## src/rtl/wb_regfile.sv

```systemverilog
// wb_regfile: writeback-stage register file for a 5-stage pipeline.
//
// Purpose
//   Holds registers x1..x31 (x0 is hard-wired to zero and never stored).
//   It selects the writeback result, commits it on the rising clock edge
//   and counts committed writes in a saturating counter.
//
// Ports
//   CLK        clock; all state updates on its rising edge
//   RSTn       synchronous active-low reset; clears registers and counter
//   RFWEW      writeback register-file write enable
//   MtoRFSelW  result select: 1 = DMOutW, 0 = ALUOutW
//   DMOutW     data-memory read data (32 bits)
//   ALUOutW    ALU result (32 bits)
//   rtdW       destination register index (5 bits)
//   rsD, rtD   decode-stage read indices (5 bits each)
//   RD1D, RD2D combinational read data (32 bits each)
//   ResultW    selected writeback value, for forwarding (32 bits)
//   WBCount    saturating count of committed writes (CNT_W bits)
//
// Configuration
//   WB_BYPASS_EN  When defined, a read port whose index matches a pending
//                 write returns ResultW in the same cycle. When undefined,
//                 read ports return only stored contents.
module wb_regfile #(
  parameter int CNT_W = 16
) (
  input  logic             CLK,
  input  logic             RSTn,
  input  logic             RFWEW,
  input  logic             MtoRFSelW,
  input  logic [31:0]      DMOutW,
  input  logic [31:0]      ALUOutW,
  input  logic [4:0]       rtdW,
  input  logic [4:0]       rsD,
  input  logic [4:0]       rtD,
  output logic [31:0]      RD1D,
  output logic [31:0]      RD2D,
  output logic [31:0]      ResultW,
  output logic [CNT_W-1:0] WBCount
);

  logic [31:0]      regs_q [1:31];
  logic [31:0]      regs_d [1:31];
  logic [CNT_W-1:0] count_q;
  logic [CNT_W-1:0] count_d;
  logic [31:0]      read_view [0:31];
  logic             write_req;

  // Result mux and next-state computation. A write to x0 is not a commit,
  // so it neither stores data nor bumps the counter.
  always_comb begin
    ResultW   = MtoRFSelW ? DMOutW : ALUOutW;
    write_req = RFWEW && (rtdW != 5'd0);
    count_d   = count_q;
    for (int i = 1; i < 32; i++) begin
      regs_d[i] = regs_q[i];
      if (write_req && (rtdW == 5'(i))) begin
        regs_d[i] = ResultW;
      end
    end
    // Counter saturates at all-ones instead of wrapping.
    if (write_req && (count_q != {CNT_W{1'b1}})) begin
      count_d = count_q + CNT_W'(1);
    end
  end

  // State registers. Reset has priority, so a write presented during reset
  // is dropped.
  always_ff @(posedge CLK) begin
    if (!RSTn) begin
      for (int i = 1; i < 32; i++) begin
        regs_q[i] <= 32'd0;
      end
      count_q <= '0;
    end else begin
      for (int i = 1; i < 32; i++) begin
        regs_q[i] <= regs_d[i];
      end
      count_q <= count_d;
    end
  end

  // A 32-entry view with a constant zero at index 0 lets both read ports
  // use a plain index without a separate x0 special case.
  always_comb begin
    read_view[0] = 32'd0;
    for (int i = 1; i < 32; i++) begin
      read_view[i] = regs_q[i];
    end
  end

  // Read ports. Stored values are shown while RSTn is low because clearing
  // only takes effect at the edge. The bypass is therefore gated by RSTn.
  always_comb begin
    RD1D = read_view[rsD];
    RD2D = read_view[rtD];
`ifdef WB_BYPASS_EN
    if (RSTn && write_req && (rtdW == rsD)) begin
      RD1D = ResultW;
    end
    if (RSTn && write_req && (rtdW == rtD)) begin
      RD2D = ResultW;
    end
`endif
  end

  assign WBCount = count_q;

endmodule

```

## config.mk

```make
export PLATFORM = ihp-sg13g2
export DESIGN_NAME = wb_regfile
export DESIGN_NICKNAME = d
export VERILOG_FILES = /design/src/rtl/wb_regfile.sv
export SDC_FILE = /design/constraint.sdc
export NUM_CORES = 2
export LEC_CHECK = 0
export CELL_PAD_IN_SITES_DETAIL_PLACEMENT = 1
export CELL_PAD_IN_SITES_GLOBAL_PLACEMENT = 1
export CORE_MARGIN = 24
export CORE_UTILIZATION = 33
export DETAILED_ROUTE_END_ITERATION = 10
export DONT_BUFFER_PORTS = 1
export PLACE_DENSITY_LB_ADDON = 0.1
export SLEW_MARGIN = 10
export SYNTH_ARGS = -nofsm -noshare
export SYNTH_HDL_FRONTEND = slang
export SYNTH_SLANG_ARGS = --single-unit
```

## constraint.sdc

```tcl
create_clock -name CLK -period 2.4 [get_ports CLK]
set_clock_uncertainty 0.2 [all_clocks]
set_input_delay 0.24 -clock CLK [delete_from_list [all_inputs] [get_ports CLK]]
set_output_delay 0.24 -clock CLK [all_outputs]
set_load 0.01 [all_outputs]
```

==> impl_metrics.toml <==
[yosys]
yosysWarnings = 2
synth.avg_cell_area_sq_um = 17.3
synthFlopType = "dfrbpq_1"
synth-seq-cells = 1008
synth_cell_type_count = 38
syn_inst = 6400
synthesis.area_sq_um = 111000
ys_seq_area_frac = 0.445

[floorplan]
floorplan.die_area_sq_um = 394000
die_y_um = 628
ios = 195
fp.dieW_um = 628
coreArea_sq_um = 333000
rows = 152
tapCellCount = 0
start_util = 0.333

[detailed_routing]
vias = 50600
first_pass_iters = 4
wirelength_metal2_um = 184000
metal3_length_um = 166000
drc = 0
routedWlPerCell_um = 44.6
vias_per_cell = 6.33
routed_wl_um = 356000
ant_nets = 0
routed-wl-metal4_um = 6390
first_iter_violations = 2729

[clock_tree]
clk_pin_slew_ns = 0.03
cts-htree-levels = 5
cts_buffers = 175
clk_path_buf_depth = 4
root_buffer = "buf_16"
clock-sinks = 1008
cts_tree = "done"
clk_latency_ns = 0.44

[sta]
post-route-period-util = 0.988
hold_violations = 0
setup_viol_count_final = 0
min_period_ns = 2.37
finalWorstSetupSlack_ns = 0.0290
relSlewSlack = 0.729
fanout_violations = 13
worst_hold_slack_ns = 0.0562
maxSlewViolCount = 0
max_clock_freq_mhz = 422
tightestPinTransition_ns = 0.680
rsz0062_at_grt = "yes"

[pwr]
powerDensity_nw_per_um2 = 330
power.total_mw = 42.9
p_leak_nw = 12700
ir_drop_uv = 7860

[worst_setup_path]
path_buf_inv = 6
crit_family = "buffers and inverters"
worst_ep_arrival_time_ns = 2.48
slowest_stage = "dlygate4sd3_1"
cp-start-kind = "primary input"
critPathMaxStageDelay_ns = 0.51
crit_path_cell_trace = "dlygate4sd3_1, nand2_1, buf_1, nor4_2, dlygate4sd3_1, buf_8, buf_4, buf_1, nand2_1, o21ai_1, nor2_1"
crit_type = "in2reg"
cp.required_ns = 2.51
crit_path_max_fanout = 8
crit_path_end_kind = "flop"

[placed_design]
dp_cells = 7710
dpl_worst_slack_ns = -0.690
portBuffers = 0
hpwl_um = 251000
gp_congestion = 0.478

[layout]
areaGrowthSynthToFinish_pct = 17.2
drive_gt1_frac = 0.0895
fin_cells = 7988
fillerInstances = 22800
final_util = 0.390
fin_nets = 8069

[hold_path]
hp-class = "in2reg"

[global_route]
grt_overflow_total = 0
grt_antenna_before_repair = 8
grt_usage = 0.112
grt_pass1_wl_um = 486000
grt_start_max_net_pins = 295
grt_pass1_vias = 52500

[run_status]
run_status = "complete, but fails checks"
failed_checks = "max-fanout violations"

[flow_run]
timing.max_cap.violations = 0
## path summary, 6_finish.rpt
| kind | slack, ns | startpoint | endpoint | depth (start not counted) |
|---|---|---|---|---|
| hold reg to reg | 0.11 | regs_q[0][145] | regs_q[0][145] | 2 |
| setup / recovery | 0.03 | rtdW[4] | regs_q[0][658] | 11 |
| hold / removal | 0.06 | MtoRFSelW | regs_q[0][95] | 5 |
| setup reg to reg | 0.22 | WBCount[7] | WBCount[14] | 7 |
## synth_stat cells, types with 3 or more instances
| library cell | count | share of area |
|---|---|---|
| nand4_1 | 26 | 0.0026 |
| dfrbpq_1 | 1008 | 0.45 |
| nor3_1 | 47 | 0.0038 |
| nor2b_1 | 76 | 0.0062 |
| nor2_1 | 1565 | 0.10 |
| nor4_2 | 4 | 0.00079 |
| a21o_1 | 3 | 0.00034 |
| a22oi_1 | 70 | 0.0068 |
| or2_1 | 5 | 0.00041 |
| buf_8 | 157 | 0.033 |
| nand3_1 | 27 | 0.0022 |
| o21ai_1 | 725 | 0.059 |
| or4_1 | 13 | 0.0017 |
| a21oi_1 | 449 | 0.037 |
| buf_4 | 165 | 0.022 |
| nor4_1 | 28 | 0.0027 |
| mux2_1 | 327 | 0.053 |
| nand2_1 | 714 | 0.047 |
| nor3_2 | 10 | 0.0015 |
| a221oi_1 | 79 | 0.010 |
| buf_2 | 275 | 0.022 |
| buf_1 | 133 | 0.0087 |
| mux4_1 | 346 | 0.12 |
| inv_1 | 42 | 0.0021 |
| nand2b_1 | 63 | 0.0052 |
| xnor2_1 | 3 | 0.00039 |
| and2_1 | 20 | 0.0016 |
| or3_1 | 4 | 0.00046 |
## layout by cell type (no fill, tap or decap), types with 27 or more instances in the layout
cell	instances
a21oi_1	443
a221oi_1	79
a22oi_1	70
buf_1	656
buf_16	197
buf_2	161
buf_4	103
buf_8	132
dfrbpq_1	1008
dlygate4sd3_1	60
inv_1	42
mux2_1	321
mux4_1	346
nand2_1	700
nand2b_1	61
nand3_1	27
nor2_1	1534
nor2_2	32
nor2b_1	70
nor3_1	35
o21ai_1	725
tiehi	1008
## where the power goes
group,total [mW],switching [mW],internal (mW)
clock,16.6,5.83,10.7
sequential,23.1,0.0934,23.0
combinational,3.23,1.68,1.54
## kinds of logic (layout without fill, tap and decap cells)
family	count (synthesis)	after routing	share of synthesized area
flops	1008	1008	0.445
mux	673	673	0.172
simple gates	2614	2614	0.180
other cells	1	1010	0.0000654
buf+inv	772	1351	0.0882
xor+xnor	4	4	0.000524
compound gates	1328	1328	0.114
## cell type report
cell class                      instances  area (sq um)  share of cell area
Sequential cell                      1008         49400               0.380
Multi-Input combinational cell       4619         52300               0.402
Inverter                               42           229             0.00176
Clock buffer                          177          8030              0.0618
Timing Repair Buffer                 1132         12700              0.0978
Tie cell                             1008          7320              0.0563
Antenna cell                            2          10.9           0.0000838
## sequential cells by signal (all words and copies together), names as in the netlist
register	count
regs_q	992
WBCount	16
## layer usage
layer	share of wire	GRT usage
Metal5	0.00012	0
Metal3	0.47	0.189
Metal2	0.52	0.262
Metal4	0.018	0.00126
## what timing repair did
action	4_1_cts	5_1_grt
gates resized for setup	115	96
setup buffers	16	23
cloned	0	10
pin swaps	88	63
setup endpoints to repair	62	64
hold buffers	60	0
endpoints found under the hold margin	168	0
## through the flow
stage | instance area, sq um | TNS [ns]
3_5_place_dp | 119000 | -15.93
5_1_grt | 130000 | -20.20
4_1_cts | 129000 | -15.58
2_1_floorplan | 118000 | 0
3_3_place_gp | 119000 | -17.47
6_report | 130000 | 0
## worst reg2reg max path: stages, from the launching register on
cell and delay (ns):
dfrbpq_1 0.27, and4_1 0.24, nand4_1 0.29, nor3_2 0.16, o21ai_1 0.08, dlygate4sd3_1 0.39, nor2b_1 0.06, dlygate4sd3_1 0.37
Power figures use the tool's default switching activity.
